This run uses the ASAP7 PDK with modified .lib files. The gates' delay, capacitance and power values were changed, so the results differ from those of the original ASAP7. The other PDK files (.lef, .gds, wire RC) are unchanged.

## src/rtl/seq_event_logger.sv

```systemverilog
// seq_event_logger: stamps each detection pulse from the 1010 detector with a
// free-running cycle count and queues it in a first-word-fall-through FIFO that
// a consumer drains over valid/ready. Also keeps a saturating event count and
// a sticky overflow flag.
//
// Build option: define SEQ_EVLOG_RISE_EDGE_EN to count only rising edges of
// det (a level held high is one event). Left undefined, every cycle with det
// high is an event.
module seq_event_logger #(
    parameter int TS_W  = 16,
    parameter int DEPTH = 4,
    parameter int CNT_W = 8
) (
    input  logic                     clk,
    input  logic                     rst,
    input  logic                     det,
    input  logic                     clr,
    input  logic                     ev_ready,
    output logic                     ev_valid,
    output logic [TS_W-1:0]          ev_ts,
    output logic [CNT_W-1:0]         ev_cnt,
    output logic                     ovf,
    output logic [$clog2(DEPTH):0]   level
);

    localparam int AW = $clog2(DEPTH);
    localparam int PW = AW + 1;

    localparam logic [CNT_W-1:0] CNT_MAX = {CNT_W{1'b1}};

    logic [TS_W-1:0] ts;
    logic [PW-1:0]   wptr;
    logic [PW-1:0]   rptr;
    logic [TS_W-1:0] mem [DEPTH];

    logic ev;
    logic full;
    logic empty;
    logic pop;
    logic push;

`ifdef SEQ_EVLOG_RISE_EDGE_EN
    logic det_q;

    // Previous-cycle copy of det for rising-edge qualification; cleared by clr
    // so a det held high across a clear counts again afterwards.
    always_ff @(posedge clk or posedge rst) begin
        if (rst)      det_q <= 1'b0;
        else if (clr) det_q <= 1'b0;
        else          det_q <= det;
    end

    assign ev = det & ~det_q;
`else
    assign ev = det;
`endif

    // Pointers carry one extra wrap bit so full and empty are distinguishable.
    assign empty    = (wptr == rptr);
    assign full     = (wptr[AW] != rptr[AW]) && (wptr[AW-1:0] == rptr[AW-1:0]);
    assign ev_valid = ~empty;
    assign pop      = ev_valid & ev_ready;
    // A pop on the same edge frees the slot, so a full FIFO can still accept.
    assign push     = ev & (~full | pop);
    assign level    = wptr - rptr;
    assign ev_ts    = mem[rptr[AW-1:0]];

    // Free-running timestamp; wraps silently.
    always_ff @(posedge clk or posedge rst) begin
        if (rst)      ts <= '0;
        else if (clr) ts <= '0;
        else          ts <= ts + TS_W'(1);
    end

    // FIFO pointers; clr wins over any push or pop on the same edge.
    always_ff @(posedge clk or posedge rst) begin
        if (rst) begin
            wptr <= '0;
            rptr <= '0;
        end else if (clr) begin
            wptr <= '0;
            rptr <= '0;
        end else begin
            if (push) wptr <= wptr + PW'(1);
            if (pop)  rptr <= rptr + PW'(1);
        end
    end

    // Storage is deliberately unreset; only the pointers define its contents.
    always_ff @(posedge clk) begin
        if (push && !clr && !rst) mem[wptr[AW-1:0]] <= ts;
    end

    // Total events, stored or dropped, saturating at the top value.
    always_ff @(posedge clk or posedge rst) begin
        if (rst)                            ev_cnt <= '0;
        else if (clr)                       ev_cnt <= '0;
        else if (ev && (ev_cnt != CNT_MAX)) ev_cnt <= ev_cnt + CNT_W'(1);
    end

    // Sticky flag for an event lost to a full FIFO with no pop to make room.
    always_ff @(posedge clk or posedge rst) begin
        if (rst)                     ovf <= 1'b0;
        else if (clr)                ovf <= 1'b0;
        else if (ev && full && !pop) ovf <= 1'b1;
    end

endmodule
```

## config.mk

```make
export PLATFORM = asap7
export DESIGN_NAME = seq_event_logger
export DESIGN_NICKNAME = d
export VERILOG_FILES = /design/src/rtl/seq_event_logger.sv
export SDC_FILE = /design/constraint.sdc
export NUM_CORES = 1
export LEC_CHECK = 0
export BUFFER_PORTS_ARGS = -buffer_cell BUFx3_ASAP7_75t_R
export CORE_MARGIN = 1.5
export CORE_UTILIZATION = 50
export CORNER = TC
export DETAILED_ROUTE_END_ITERATION = 10
export PLACE_DENSITY = 0.83
export SLEW_MARGIN = 15
export SYNTH_ARGS = -nofsm -noshare
export SYNTH_HDL_FRONTEND = slang
export SYNTH_SLANG_ARGS = --single-unit
export TC_NLDM_LIB_FILES = /design/modified/asap7sc7p5t_AO_RVT_TT_nldm_211120.lib /design/modified/asap7sc7p5t_INVBUF_RVT_TT_nldm_220122.lib /design/modified/asap7sc7p5t_OA_RVT_TT_nldm_211120.lib /design/modified/asap7sc7p5t_SIMPLE_RVT_TT_nldm_211120.lib /design/modified/asap7sc7p5t_SEQ_RVT_TT_nldm_220123.lib
```

## constraint.sdc

```tcl
# times in ps, capacitances in fF
create_clock -name clk -period 180 [get_ports clk]
set_clock_uncertainty 5 [all_clocks]
set_input_delay 9 -clock clk [delete_from_list [all_inputs] [get_ports clk]]
set_output_delay 9 -clock clk [all_outputs]
set_load 5 [all_outputs]
```

## asap7_excerpts/config.mk

```make
# Excerpt of asap7/config.mk
# A value set with ?= is a default, which the design's own settings replace.
export DONT_USE_CELLS          = *x1p*_ASAP7* *xp*_ASAP7*
export DONT_USE_CELLS          += SDF* ICG*
export IO_PLACER_H             ?= M4
export IO_PLACER_V             ?= M5
export PLACE_DENSITY ?= 0.60
export MIN_ROUTING_LAYER       ?= M2
export MIN_CLK_ROUTING_LAYER   ?= M4
export MAX_ROUTING_LAYER       ?= M7
```

## asap7_excerpts/tech.lef

```lef
# Excerpt of asap7/lef/asap7_tech_1x_201209.lef
LAYER M2
  TYPE ROUTING ;
  DIRECTION HORIZONTAL ;
  WIDTH 0.018 ;
  PITCH 0.045 0.036 ;
END M2
LAYER M3
  TYPE ROUTING ;
  DIRECTION VERTICAL ;
  PITCH 0.036 ;
  WIDTH 0.018 ;
END M3
LAYER M4
  TYPE ROUTING ;
  DIRECTION HORIZONTAL ;
  PITCH 0.048 ;
  WIDTH 0.024 ;
END M4
LAYER M5
  TYPE ROUTING ;
  DIRECTION VERTICAL ;
  PITCH 0.048 ;
  WIDTH 0.024 ;
END M5
LAYER M6
  TYPE ROUTING ;
  DIRECTION HORIZONTAL ;
  PITCH 0.064 ;
  WIDTH 0.032 ;
END M6
LAYER M7
  TYPE ROUTING ;
  DIRECTION VERTICAL ;
  PITCH 0.064 ;
  WIDTH 0.032 ;
  TYPE ROUTING ;
  DIRECTION VERTICAL ;
END M7
# Excerpt of asap7/lef/asap7sc7p5t_28_R_1x_220121a.lef
SITE asap7sc7p5t
  CLASS CORE ;
  SIZE 0.054 BY 0.270 ;
END asap7sc7p5t
```

## asap7_excerpts/setRC.tcl

```tcl
# Excerpt of asap7/setRC.tcl
# kohm/um and fF/um, for estimates until the routed wires are extracted.
set_layer_rc -layer M2 -resistance 4.62311E-02 -capacitance 1.84542E-01
set_layer_rc -layer M3 -resistance 3.63251E-02 -capacitance 1.53955E-01
set_layer_rc -layer M4 -resistance 2.03083E-02 -capacitance 1.89434E-01
set_layer_rc -layer M5 -resistance 1.93005E-02 -capacitance 1.71593E-01
set_layer_rc -layer M6 -resistance 1.18619E-02 -capacitance 1.76146E-01
set_layer_rc -layer M7 -resistance 1.25311E-02 -capacitance 1.47030E-01
set_wire_rc -signal -resistance 3.23151E-02 -capacitance 1.73323E-01
set_wire_rc -clock -resistance 5.13971E-02 -capacitance 1.44549E-01
```

## asap7_excerpts/modified/cells.lib

```liberty
/* modified .lib (not the original values) */
/* Excerpt of the modified library that the flow read. It holds, for a selection of cell families,
   the type with the most instances after synthesis. Some cells of the worst setup path after
   synthesis are included. Some of that path's arcs have their delay table, with only the index
   points near the path's slews and loads. Where several tables fit an arc's edges, the slowest sets
   its delay; tables that set no delay on this path are left out. The other tables are samples, cut
   to their first index points. All files have the units and conditions of the first. Everything
   else is left out. */
/* /design/modified/asap7sc7p5t_AO_RVT_TT_nldm_211120.lib (modified) */
library (asap7sc7p5t_AO_RVT_TT_nldm_211120) {
  delay_model : table_lookup;
  capacitive_load_unit (1,ff);
  leakage_power_unit : "1pW";
  time_unit : "1ps";
  voltage_unit : "1V";
  nom_voltage : 0.7;
  lu_table_template (delay_template_7x7_x1) {
    variable_1 : input_net_transition;
    variable_2 : total_output_net_capacitance;
  }
  power_lut_template (power_template_7x7_x1) {
    variable_1 : input_transition_time;
    variable_2 : total_output_net_capacitance;
  }
  cell (AOI21x1_ASAP7_75t_R) {
    area : 0.11664;
    leakage_power () {
      value : 201.865;
    }
    pin (Y) {
      direction : output;
      function : "(!A1 * !B) + (!A2 * !B)";
      timing () {
        related_pin : "A2";
        timing_sense : negative_unate;
        timing_type : combinational;
        cell_rise (delay_template_7x7_x1) {
          index_1 ("10, 20, 40, 80");
          index_2 ("0.36, 0.72");
          values ( \
            "9.49065, 10.811", \
            "11.5963, 13.1282", \
            "14.5771, 16.4391", \
            "18.6414, 21.1316" \
          );
        }
      }
      internal_power () {
        related_pin : "B";
        when : "(!A1 * !A2)";
        rise_power (power_template_7x7_x1) {
          index_1 ("5, 10, 20");
          index_2 ("0.36, 0.72, 1.44");
          values ( \
            "0.202926, 0.206083, 0.209936", \
            "0.19833, 0.202257, 0.20581", \
            "0.19812, 0.198071, 0.199304" \
          );
        }
      }
    }
    pin (A1) {
      direction : input;
      capacitance : 1.29052;
      rise_capacitance : 1.27464;
      fall_capacitance : 1.29052;
    }
    pin (A2) {
      direction : input;
      capacitance : 1.11742;
      rise_capacitance : 1.11742;
      fall_capacitance : 1.11646;
    }
    pin (B) {
      direction : input;
      capacitance : 1.31587;
      rise_capacitance : 1.31587;
      fall_capacitance : 1.31358;
    }
  }
}
/* /design/modified/asap7sc7p5t_INVBUF_RVT_TT_nldm_220122.lib (modified) */
library (asap7sc7p5t_INVBUF_RVT_TT_nldm_211120) {
  lu_table_template (delay_template_7x7_x1) {
    variable_1 : input_net_transition;
    variable_2 : total_output_net_capacitance;
  }
  cell (BUFx2_ASAP7_75t_R) {
    area : 0.0729;
    leakage_power () {
      value : 227.831;
    }
    pin (Y) {
      direction : output;
      function : "A";
      timing () {
        related_pin : "A";
        timing_sense : positive_unate;
        timing_type : combinational;
        cell_fall (delay_template_7x7_x1) {
          index_1 ("20, 40, 80");
          index_2 ("1.44, 2.88, 5.76, 11.52");
          values ( \
            "13.3472, 15.0187, 17.9287, 23.4059", \
            "16.9519, 18.7161, 21.6752, 27.1171", \
            "21.9243, 23.825, 26.9364, 32.4371" \
          );
        }
      }
    }
    pin (A) {
      direction : input;
      capacitance : 0.438109;
      rise_capacitance : 0.438109;
      fall_capacitance : 0.438069;
    }
  }
  cell (INVx1_ASAP7_75t_R) {
    area : 0.04374;
    leakage_power () {
      value : 83.9004;
    }
    pin (Y) {
      direction : output;
      function : "!A";
      timing () {
        related_pin : "A";
        timing_sense : negative_unate;
        timing_type : combinational;
        cell_rise (delay_template_7x7_x1) {
          index_1 ("5, 10");
          index_2 ("0.72, 1.44, 2.88");
          values ( \
            "3.59172, 5.11745, 8.09926", \
            "4.52367, 6.04027, 9.00271" \
          );
        }
      }
    }
    pin (A) {
      direction : input;
      capacitance : 0.51454;
      rise_capacitance : 0.51454;
      fall_capacitance : 0.514307;
    }
  }
}
/* /design/modified/asap7sc7p5t_OA_RVT_TT_nldm_211120.lib (modified) */
library (asap7sc7p5t_OA_RVT_TT_nldm_211120) {
  lu_table_template (delay_template_7x7_x1) {
    variable_1 : input_net_transition;
    variable_2 : total_output_net_capacitance;
  }
  cell (OAI21x1_ASAP7_75t_R) {
    area : 0.11664;
    leakage_power () {
      value : 183.511;
    }
    pin (Y) {
      direction : output;
      function : "(!A1 * !A2) + (!B)";
      timing () {
        related_pin : "A1";
        timing_sense : negative_unate;
        timing_type : combinational;
        cell_rise (delay_template_7x7_x1) {
          index_1 ("5, 10");
          index_2 ("0.72, 1.44");
          values ( \
            "6.40559, 8.17247", \
            "7.34613, 9.13074" \
          );
        }
      }
    }
    pin (A1) {
      direction : input;
      capacitance : 1.0679;
      rise_capacitance : 1.0679;
      fall_capacitance : 1.05317;
    }
    pin (A2) {
      direction : input;
      capacitance : 0.914397;
      rise_capacitance : 0.914397;
      fall_capacitance : 0.914325;
    }
    pin (B) {
      direction : input;
      capacitance : 1.20066;
      rise_capacitance : 1.19861;
      fall_capacitance : 1.20066;
    }
  }
}
/* /design/modified/asap7sc7p5t_SIMPLE_RVT_TT_nldm_211120.lib (modified) */
library (asap7sc7p5t_SIMPLE_RVT_TT_nldm_211120) {
  lu_table_template (delay_template_7x7_x1) {
    variable_1 : input_net_transition;
    variable_2 : total_output_net_capacitance;
  }
  power_lut_template (power_template_7x7_x1) {
    variable_1 : input_transition_time;
    variable_2 : total_output_net_capacitance;
  }
  cell (AND3x1_ASAP7_75t_R) {
    area : 0.08748;
    leakage_power () {
      value : 210.588;
    }
    pin (Y) {
      direction : output;
      function : "(A * B * C)";
      internal_power () {
        related_pin : "C";
        rise_power (power_template_7x7_x1) {
          index_1 ("5, 10, 20");
          index_2 ("0.72, 1.44");
          values ( \
            "0.10288, 0.107368", \
            "0.0994972, 0.103779", \
            "0.0945096, 0.0983947" \
          );
        }
      }
    }
    pin (A) {
      direction : input;
      capacitance : 0.454111;
      rise_capacitance : 0.453609;
      fall_capacitance : 0.454111;
    }
    pin (B) {
      direction : input;
      capacitance : 0.425822;
      rise_capacitance : 0.425822;
      fall_capacitance : 0.416648;
    }
    pin (C) {
      direction : input;
      capacitance : 0.425263;
      rise_capacitance : 0.425263;
      fall_capacitance : 0.415243;
    }
  }
  cell (AND4x1_ASAP7_75t_R) {
    area : 0.10206;
    pin (Y) {
      direction : output;
      function : "(A * B * C * D)";
      timing () {
        related_pin : "C";
        timing_sense : positive_unate;
        timing_type : combinational;
        cell_rise (delay_template_7x7_x1) {
          index_1 ("5, 10, 20");
          index_2 ("1.44, 2.88");
          values ( \
            "27.2932, 33.015", \
            "28.1244, 33.8491", \
            "29.618, 35.337" \
          );
        }
      }
    }
    pin (A) {
      direction : input;
      capacitance : 0.457857;
      rise_capacitance : 0.456967;
      fall_capacitance : 0.457857;
    }
    pin (B) {
      direction : input;
      capacitance : 0.425441;
      rise_capacitance : 0.425441;
      fall_capacitance : 0.4167;
    }
    pin (C) {
      direction : input;
      capacitance : 0.422964;
      rise_capacitance : 0.422964;
      fall_capacitance : 0.412789;
    }
    pin (D) {
      direction : input;
      capacitance : 0.43719;
      rise_capacitance : 0.43719;
      fall_capacitance : 0.427198;
    }
  }
  cell (FAx1_ASAP7_75t_R) {
    area : 0.20412;
    leakage_power () {
      value : 214.311;
    }
    pin (CON) {
      direction : output;
      function : "(!A * !B) + (!A * !CI) + (!B * !CI)";
      timing () {
        related_pin : "A";
        timing_sense : negative_unate;
        timing_type : combinational;
        cell_rise (delay_template_7x7_x1) {
          index_1 ("5, 10");
          index_2 ("0.72, 1.44");
          values ( \
            "11.0747, 14.3234", \
            "11.9972, 15.2769" \
          );
        }
      }
    }
    pin (SN) {
      direction : output;
      function : "(A * B * !CI) + (A * !B * CI) + (!A * B * CI) + (!A * !B * !CI)";
    }
    pin (A) {
      direction : input;
      capacitance : 2.0462;
      rise_capacitance : 2.04208;
      fall_capacitance : 2.0462;
    }
    pin (B) {
      direction : input;
      capacitance : 2.23632;
      rise_capacitance : 2.23536;
      fall_capacitance : 2.23632;
    }
    pin (CI) {
      direction : input;
      capacitance : 1.6738;
      rise_capacitance : 1.67138;
      fall_capacitance : 1.6738;
    }
  }
  cell (NAND2x1_ASAP7_75t_R) {
    area : 0.08748;
    leakage_power () {
      value : 121.343;
    }
    pin (Y) {
      direction : output;
      function : "(!A) + (!B)";
      timing () {
        related_pin : "A";
        timing_sense : negative_unate;
        timing_type : combinational;
        cell_rise (delay_template_7x7_x1) {
          index_1 ("5, 10, 20");
          index_2 ("0.72, 1.44");
          values ( \
            "8.19791, 10.5396", \
            "9.55307, 11.9717", \
            "12.4431, 14.8161" \
          );
        }
      }
    }
    pin (A) {
      direction : input;
      capacitance : 0.990183;
      rise_capacitance : 0.990183;
      fall_capacitance : 0.953971;
    }
    pin (B) {
      direction : input;
      capacitance : 0.990331;
      rise_capacitance : 0.988843;
      fall_capacitance : 0.990331;
    }
  }
  cell (NOR2x1_ASAP7_75t_R) {
    area : 0.08748;
    leakage_power () {
      value : 105.861;
    }
    pin (Y) {
      direction : output;
      function : "(!A * !B)";
    }
    pin (A) {
      direction : input;
      capacitance : 0.811102;
      rise_capacitance : 0.780632;
      fall_capacitance : 0.811102;
    }
    pin (B) {
      direction : input;
      capacitance : 0.823916;
      rise_capacitance : 0.823916;
      fall_capacitance : 0.821915;
    }
  }
  cell (NOR2x2_ASAP7_75t_R) {
    area : 0.1458;
    pin (Y) {
      direction : output;
      function : "(!A * !B)";
      timing () {
        related_pin : "A";
        timing_sense : negative_unate;
        timing_type : combinational;
        cell_fall (delay_template_7x7_x1) {
          index_1 ("20, 40");
          index_2 ("5.76, 11.52");
          values ( \
            "19.9895, 28.8734", \
            "26.3142, 35.524" \
          );
        }
      }
    }
    pin (A) {
      direction : input;
      capacitance : 1.56394;
      rise_capacitance : 1.50874;
      fall_capacitance : 1.56394;
    }
    pin (B) {
      direction : input;
      capacitance : 1.66117;
      rise_capacitance : 1.66117;
      fall_capacitance : 1.65525;
    }
  }
  cell (OR2x2_ASAP7_75t_R) {
    area : 0.08748;
    leakage_power () {
      value : 268.833;
    }
    pin (Y) {
      direction : output;
      function : "(A) + (B)";
      timing () {
        related_pin : "A";
        timing_sense : positive_unate;
        timing_type : combinational;
        cell_rise (delay_template_7x7_x1) {
          index_1 ("5, 10, 20");
          index_2 ("1.44, 2.88");
          values ( \
            "14.9521, 17.6785", \
            "16.3778, 19.117", \
            "19.099, 21.803" \
          );
        }
      }
    }
    pin (A) {
      direction : input;
      capacitance : 0.486448;
      rise_capacitance : 0.47564;
      fall_capacitance : 0.486448;
    }
    pin (B) {
      direction : input;
      capacitance : 0.499933;
      rise_capacitance : 0.499933;
      fall_capacitance : 0.498777;
    }
  }
  cell (TIEHIx1_ASAP7_75t_R) {
    area : 0.04374;
    leakage_power () {
      value : 1.33279;
    }
    pin (H) {
      direction : output;
      function : "1";
    }
  }
  cell (XNOR2x2_ASAP7_75t_R) {
    area : 0.16038;
    pin (Y) {
      direction : output;
      function : "(A * B) + (!A * !B)";
      timing () {
        related_pin : "A";
        timing_sense : negative_unate;
        timing_type : combinational;
        when : "!B";
        cell_rise (delay_template_7x7_x1) {
          index_1 ("5, 10, 20, 40");
          index_2 ("1.44, 2.88, 5.76");
          values ( \
            "15.9135, 17.7384, 21.04", \
            "16.6518, 18.4719, 21.7832", \
            "18.0454, 19.8635, 23.17", \
            "20.2979, 22.1214, 25.4311" \
          );
        }
      }
    }
    pin (A) {
      direction : input;
      capacitance : 0.836483;
      rise_capacitance : 0.832818;
      fall_capacitance : 0.836483;
    }
    pin (B) {
      direction : input;
      capacitance : 0.808699;
      rise_capacitance : 0.808699;
      fall_capacitance : 0.718762;
    }
  }
  cell (XOR2x2_ASAP7_75t_R) {
    area : 0.16038;
    leakage_power () {
      value : 248.867;
    }
    pin (Y) {
      direction : output;
      function : "(A * !B) + (!A * B)";
    }
    pin (A) {
      direction : input;
      capacitance : 0.79192;
      rise_capacitance : 0.721666;
      fall_capacitance : 0.79192;
    }
    pin (B) {
      direction : input;
      capacitance : 0.835947;
      rise_capacitance : 0.835947;
      fall_capacitance : 0.82933;
    }
  }
}
/* /design/modified/asap7sc7p5t_SEQ_RVT_TT_nldm_220123.lib (modified) */
library (asap7sc7p5t_SEQ_RVT_TT_nldm_220123) {
  lu_table_template (delay_template_7x7) {
    variable_1 : input_net_transition;
    variable_2 : total_output_net_capacitance;
  }
  power_lut_template (passive_power_template_7x1) {
    variable_1 : input_transition_time;
  }
  cell (DFFASRHQNx1_ASAP7_75t_R) {
    area : 0.37908;
    pin (QN) {
      direction : output;
      function : "IQN";
      timing () {
        related_pin : "CLK";
        timing_sense : non_unate;
        timing_type : rising_edge;
        cell_fall (delay_template_7x7) {
          index_1 ("5, 10");
          index_2 ("1.44, 2.88, 5.76");
          values ( \
            "33.7171, 38.9853, 46.7743", \
            "34.7176, 39.9883, 47.7772" \
          );
        }
      }
    }
    pin (CLK) {
      direction : input;
      capacitance : 0.361061;
      rise_capacitance : 0.361061;
      fall_capacitance : 0.359655;
    }
    pin (D) {
      direction : input;
      capacitance : 0.43811;
      rise_capacitance : 0.43811;
      fall_capacitance : 0.435829;
    }
    pin (RESETN) {
      direction : input;
      capacitance : 0.577036;
      rise_capacitance : 0.577036;
      fall_capacitance : 0.575113;
    }
    pin (SETN) {
      direction : input;
      capacitance : 0.841971;
      rise_capacitance : 0.840247;
      fall_capacitance : 0.841971;
    }
    ff (IQN,IQNN) {
      clear : "!SETN";
      clocked_on : "CLK";
      next_state : "!D";
      preset : "!RESETN";
    }
  }
  cell (DFFHQNx1_ASAP7_75t_R) {
    area : 0.2916;
    leakage_power () {
      value : 340.011;
    }
    pin (QN) {
      direction : output;
      function : "IQN";
    }
    pin (CLK) {
      direction : input;
      capacitance : 0.370294;
      rise_capacitance : 0.370084;
      fall_capacitance : 0.370294;
      internal_power () {
        when : "(!D * !QN)";
        fall_power (passive_power_template_7x1) {
          index_1 ("5, 10, 20");
          values ( \
            "0.499238, 0.496252, 0.49112" \
          );
        }
      }
    }
    pin (D) {
      direction : input;
      capacitance : 0.435881;
      rise_capacitance : 0.435881;
      fall_capacitance : 0.433451;
    }
    ff (IQN,IQNN) {
      clocked_on : "CLK";
      next_state : "!D";
    }
  }
}
```

(results with the modified .lib)
* After elaboration in Yosys (flattened, before gate mapping)
Memories as Yosys holds them, arrays and structs flattened.
Index checks and enable logic that the tools add are counted.
** Storage, ports and cells
- Register bits :: 31
- Bits in writable memories :: 64
- Input port bits :: 5
- Logic and storage cells :: 44
- Memories kept :: 1
** Memory list
- mem :: words 4, bits a word 16, read ports 1, clocked after Yosys merged registers in 0, wr ports 1, RTL line 34 : logic [TS_W-1:0] mem [DEPTH];
** Operators by class
- Add/sub/neg operators :: 5
- Equal/unequal tests :: 4
- Multiplexer cells :: 11
- Bitwise logic cells :: 5
- Reductions and logical operators :: 13
** Operators with widths (number)
- $add 16x1->16 const B :: 1
- $mux 16 :: 1
- $mux 8 :: 2
- $mux 3 :: 4
- $add 8x1->8 const B :: 1
- $ne 8x8->1 const B :: 1
- $reduce_bool 2->1 :: 4
- $add 3x1->3 const B :: 2
- $logic_and 1x1->1 :: 6
- $mux 1 :: 4
- $eq 3x3->1 :: 1
- $logic_not 1->1 :: 3
- $sub 3x3->3 :: 1
- $and 1x1->1 :: 2
- $eq 2x2->1 :: 1
- $not 1->1 :: 2
- $ne 1x1->1 :: 1
- $or 1x1->1 :: 1

* Logic depth before layout (Yosys ltp)
- Depth in word-level cells :: 9
- Depth in mapped cells :: 8
- Mapped depth without buffers :: 5

* Worst setup path before layout
Ideal clock, no wire load.
- Path type :: flip-flop to flip-flop
- From :: register rptr[1]
- To :: memory mem[3][10]
- Arrival :: 162.2 ps
- Required time :: 163.1 ps
- Path slack :: 0.9 ps
- Stages on the path, launching flop included :: 7
- Path buffers :: 2
- Period minus slack after synthesis :: 179.1 ps
- Cell sequence :: DFFASRHQNx1 -> BUFx2 -> XNOR2x2 -> AND4x1 -> NOR2x2 -> BUFx2 -> AOI21x1
** Between the ends
- Longest elaborated chain between the ends :: 9
** Ends and longest elaborated chain
- start: declaration :: RTL line 33 : logic [PW-1:0] rptr;
- start signal: assignment :: RTL line 85 : if (pop) rptr <= rptr + PW'(1);
- $eq 3x3->1 or $eq 2x2->1 (tied branches) :: RTL line 59, 60
- $not 1->1 or $logic_and 1x1->1 (tied branches) :: RTL line 61, 60
- $and 1x1->1 or $not 1->1 (tied branches) :: RTL line 62, 64
- $or 1x1->1 (*) :: RTL line 64 : assign push = ev & (~full | pop);
- $and 1x1->1 (*) :: RTL line 64
- $logic_and 1x1->1 (*) (2 in a row) :: RTL line 91 : if (push && !clr && !rst) mem[wptr[AW-1:0]] <= ts;
- $mux 1 (*) :: RTL line 91
- $mux 1 (implied by the code) (*) :: RTL line 91
- end: declaration :: RTL line 34
Mark *: on every way between the ends. The rest lies on a longest branch, timed or not.

* Worst setup path after layout
- From :: register rptr[1]
- To :: output ev_ts[15]
** Between the ends
- Longest elaborated chain between the ends :: 1
** Ends and longest elaborated chain
- $mem_v2 4x16
- end: declaration :: RTL line 20 : output logic [TS_W-1:0] ev_ts,
Every way passes these cells.

* Cells and area after synthesis, for the excerpt's cell types
** Instances and area
- AOI21x1 :: number 65, area of all instances 7.582 um^2
- DFFHQNx1 :: number 64, area of all instances 18.662 um^2
- AND3x1 :: number 63, area of all instances 5.511 um^2
- BUFx2 :: number 48, area of all instances 3.499 um^2
- INVx1 :: number 37, area of all instances 1.618 um^2
- DFFASRHQNx1 :: number 31, area of all instances 11.751 um^2
- NAND2x1 :: number 26, area of all instances 2.274 um^2
- OAI21x1 :: number 25, area of all instances 2.916 um^2
- OR2x2 :: number 19, area of all instances 1.662 um^2
- XOR2x2 :: number 5, area of all instances 0.802 um^2
- AND4x1 :: number 4, area of all instances 0.408 um^2
- NOR2x1 :: number 4, area of all instances 0.350 um^2
- XNOR2x2 :: number 3, area of all instances 0.481 um^2
- FAx1 :: number 1, area of all instances 0.204 um^2
- NOR2x2 :: number 1, area of all instances 0.146 um^2
- TIEHIx1 :: number 1, area of all instances 0.044 um^2
- other types (16) :: number 119, area of all instances 12.466 um^2
- total :: number 516, area of all instances 70.378 um^2

* Worst setup path after synthesis, arc by arc
Ideal clock, no wire load.
** Launch
- Path type :: flip-flop to flip-flop
- Clock arrival at the launching flip-flop :: 0.0 ps
** Arc by arc
- DFFASRHQNx1 :: pins CLK -> QN, edge in and out rise -> fall, slew at the input 0.0 ps, fanout 2, output load 2.67 fF, arc delay 37.2 ps
- BUFx2 :: pins A -> Y, edge in and out fall -> fall, slew at the input 21.3 ps, fanout 8, output load 4.33 fF, arc delay 16.7 ps
- XNOR2x2 :: pins A -> Y, edge in and out fall -> rise, slew at the input 10.7 ps, fanout 2, output load 1.62 fF, arc delay 17.0 ps
- AND4x1 :: pins C -> Y, edge in and out rise -> rise, slew at the input 7.3 ps, fanout 3, output load 2.38 fF, arc delay 31.4 ps
- NOR2x2 :: pins A -> Y, edge in and out rise -> fall, slew at the input 23.6 ps, fanout 7, output load 7.14 fF, arc delay 23.3 ps
- BUFx2 :: pins A -> Y, edge in and out fall -> fall, slew at the input 29.6 ps, fanout 10, output load 10.61 fF, arc delay 24.3 ps
- AOI21x1 :: pins A2 -> Y, edge in and out fall -> rise, slew at the input 22.2 ps, fanout 1, output load 0.44 fF, arc delay 12.3 ps
** End of the path
- Arrival :: 162.2 ps
- Required time :: 163.1 ps
- Path slack :: 0.9 ps

(results with the modified .lib)
==> flow_summary.json <==
{
  "status": "completed",
  "vias": 4933,
  "regToRegStartpoint": "rptr[1]",
  "syn_to_final_growth_pct": 14.7,
  "worstSetupEndpointType": "output port",
  "ys.warnings.count": 1,
  "initial_utilization": 0.513,
  "nFillCells": 634,
  "m3_length_um": 725,
  "fin_crit_sh": 0.997,
  "hold_viol_final": 0,
  "core_sq_um": 137,
  "dpl-instance-area_sq_um": 76.5,
  "cp-start-kind": "flip-flop",
  "via_per_inst": 7.21,
  "cts_tree": "built",
  "critPathKind": "flip-flop to output port",
  "post-route-cell-area_sq_um": 80.7,
  "slew_headroom": 0.653,
  "die-area_sq_um": 221,
  "fp.dieW_um": 14.9,
  "place_inst": 649,
  "path_clk_slew_ps": 13,
  "wl_per_cell_um": 2.07,
  "grt_max_degree": 32,
  "drc_errors": 0,
  "ys_ff_latch": 95,
  "path_buf_inv": 3,
  "cts_root_buffer": "BUFx4",
  "grt_pass1_vias": 4588,
  "avgSynthCellArea_sq_um": 0.136,
  "tightest_slew_ps": 111,
  "drive_gt1_frac": 0.333,
  "wl_um": 1420,
  "endpoint": "ev_ts[15]",
  "drv_slew": 0,
  "hold_path_class": "primary input to flip-flop",
  "layout_common_cells": "72 x BUFx3, 65 x AOI21x1, 64 x DFFHQNx1",
  "post-route-min-period_ps": 180,
  "worst-endpoint-arrival_ps": 166,
  "drtIter0Drc": 83,
  "ant_nets": 0,
  "crit_path_start": "rptr[1]",
  "total_power_mw": 1.55,
  "cp_slowest_stage_delay_ps": 34,
  "cp.depth": 5,
  "vdd_drop_max_mv": 8.07,
  "numPortBuffers": 33,
  "setup_viol": 0,
  "fin_ws_ps": 0.477,
  "cts_buffer_depth": 2,
  "leakagePower_nw": 118,
  "wl_m4_um": 166,
  "worst_path_max_delay_cell": "DFFASRHQNx1",
  "dp_slack_ps": 12.0,
  "syn-cell-area_sq_um": 70.4,
  "diodes": 0,
  "numCtsBuffers": 9,
  "crit_chain": "BUFx3, BUFx4f, AO21x1, AO21x1, BUFx3",
  "reg2reg_to": "mem[1][3]",
  "grt.overflow.total": 0,
  "synth.distinct_cells": 32,
  "drv_cap": 0,
  "grt_util_all_layers": 0.0768,
  "gp_congestion": 0.537,
  "hpwl_um": 959,
  "die_h_um": 14.9,
  "required_ps": 166,
  "synthCells": 516,
  "grt_pass1_wl_um": 2240,
  "clock_sinks": 95,
  "route.layer.m2.wl_um": 506,
  "synth-seq-area-share": 0.432,
  "p_per_area_nw_per_um2": 19200,
  "stdcell_count": 684,
  "io_pins": 34,
  "placementRows": 43,
  "reg2reg_depth": 8,
  "finalSetupTns_ps": 0,
  "drtPass1Iterations": 4,
  "final_common_cell": "BUFx3",
  "num-nets-final": 599,
  "reg2reg_slack_ps": 5,
  "fmax_mhz": 5570,
  "path_delay_family": "compound AO/OA/AOI/OAI gates",
  "crit_fanout": 26,
  "clock_latency_ps": 34,
  "htreeDepth": 3
}
[worst min path at each step]
stage | slack [ps] | startpoint | end | cells after the start
after floorplan | 2 | clr | ev_cnt[7] | 1
after global placement | 14 | clr | ev_cnt[7] | 2
after detailed placement | 14 | clr | ev_cnt[7] | 2
after CTS | 2 | clr | ev_cnt[7] | 5
after global routing | 2 | clr | ev_cnt[7] | 5
final | 4 | clr | ev_cnt[7] | 5
[tightest hold or removal path, stage by stage]
cell     delay [ps]
BUFx2             7
BUFx3            10
BUFx2            10
AOI21x1           5
BUFx2             9
[final cells by class]
| type | instances | area, sq um | share of cell area |
|---|---|---|---|
| flip-flops and latches | 95 | 30.4 | 0.377 |
| tie cells | 31 | 1.36 | 0.0168 |
| inverters | 37 | 1.65 | 0.0204 |
| well taps | 86 | 2.51 | 0.0311 |
| multi-input cells | 323 | 33.5 | 0.415 |
| clock inverters | 3 | 0.204 | 0.00253 |
| repair buffers | 96 | 9.27 | 0.115 |
| clock buffers | 13 | 1.85 | 0.0229 |
[timing repair]
action	4_1_cts	5_1_grt
pin swaps	0	5
resized for setup	7	10
endpoints found under the hold margin	13	0
setup buffers	3	6
setup endpoints to repair	18	33
hold buffers	7	0
gates cloned	1	2
[power by group]
part	internal [mW]	switching, mW
sequential	0.648	0.0984
clock	0.158	0.179
combinational	0.216	0.253
[cell families after synthesis]
| group | share of synthesized area |
|---|---|
| simple gates | 0.199 |
| fa+ha+maj | 0.00290 |
| xor+xnor | 0.0207 |
| flops | 0.432 |
| compound gates | 0.252 |
| buf+inv | 0.0930 |
| other cells | 0.000622 |
[registers in the layout (all words and copies together) (netlist names)]
signal,cells
mem,64
ts,16
rptr,3
wptr,3
ev_cnt,8
ovf,1
[metrics by stage]
stage	hold slack (ps)	utilization
final	3.92	0.588
after global routing	1.79	0.588
after detailed placement	14.4	0.557
after CTS	1.77	0.580
after global placement	13.9	0.557
after floorplan	2.12	-
[Yosys cell counts (all sizes together)]
| master | instances | area (sq um) |
|---|---|---|
| AND2 | 6 | 0.525 |
| FA | 1 | 0.204 |
| OR2 | 19 | 1.66 |
| OAI21 | 25 | 2.92 |
| TIEHI | 1 | 0.0437 |
| INV | 37 | 1.62 |
| AND5 | 1 | 0.117 |
| OR3 | 16 | 1.40 |
| AO21 | 24 | 2.10 |
| AND4 | 4 | 0.408 |
| OR4 | 8 | 0.816 |
| AO31 | 1 | 0.233 |
| OA31 | 1 | 0.219 |
| OR5 | 2 | 0.233 |
| OA211 | 20 | 2.33 |
| NOR2 | 5 | 0.496 |
| DFFHQN | 64 | 18.7 |
| DFFASRHQN | 31 | 11.8 |
| OA21 | 23 | 2.35 |
| AOI21 | 65 | 7.58 |
| XNOR2 | 4 | 0.656 |
| XOR2 | 5 | 0.802 |
| BUF | 60 | 4.93 |
| AND3 | 64 | 5.61 |
| NAND2 | 29 | 2.71 |
[layer usage]
metal	vias to the layer above	part of all wire	track usage
M7	-	0	0
M3	327	0.51	0.159
M5	0	0.013	0.0173
M6	0	0	0
M1	1866	-	-
M2	2717	0.36	0.174
M4	23	0.12	0.0223
Power figures use the tool's default switching activity.
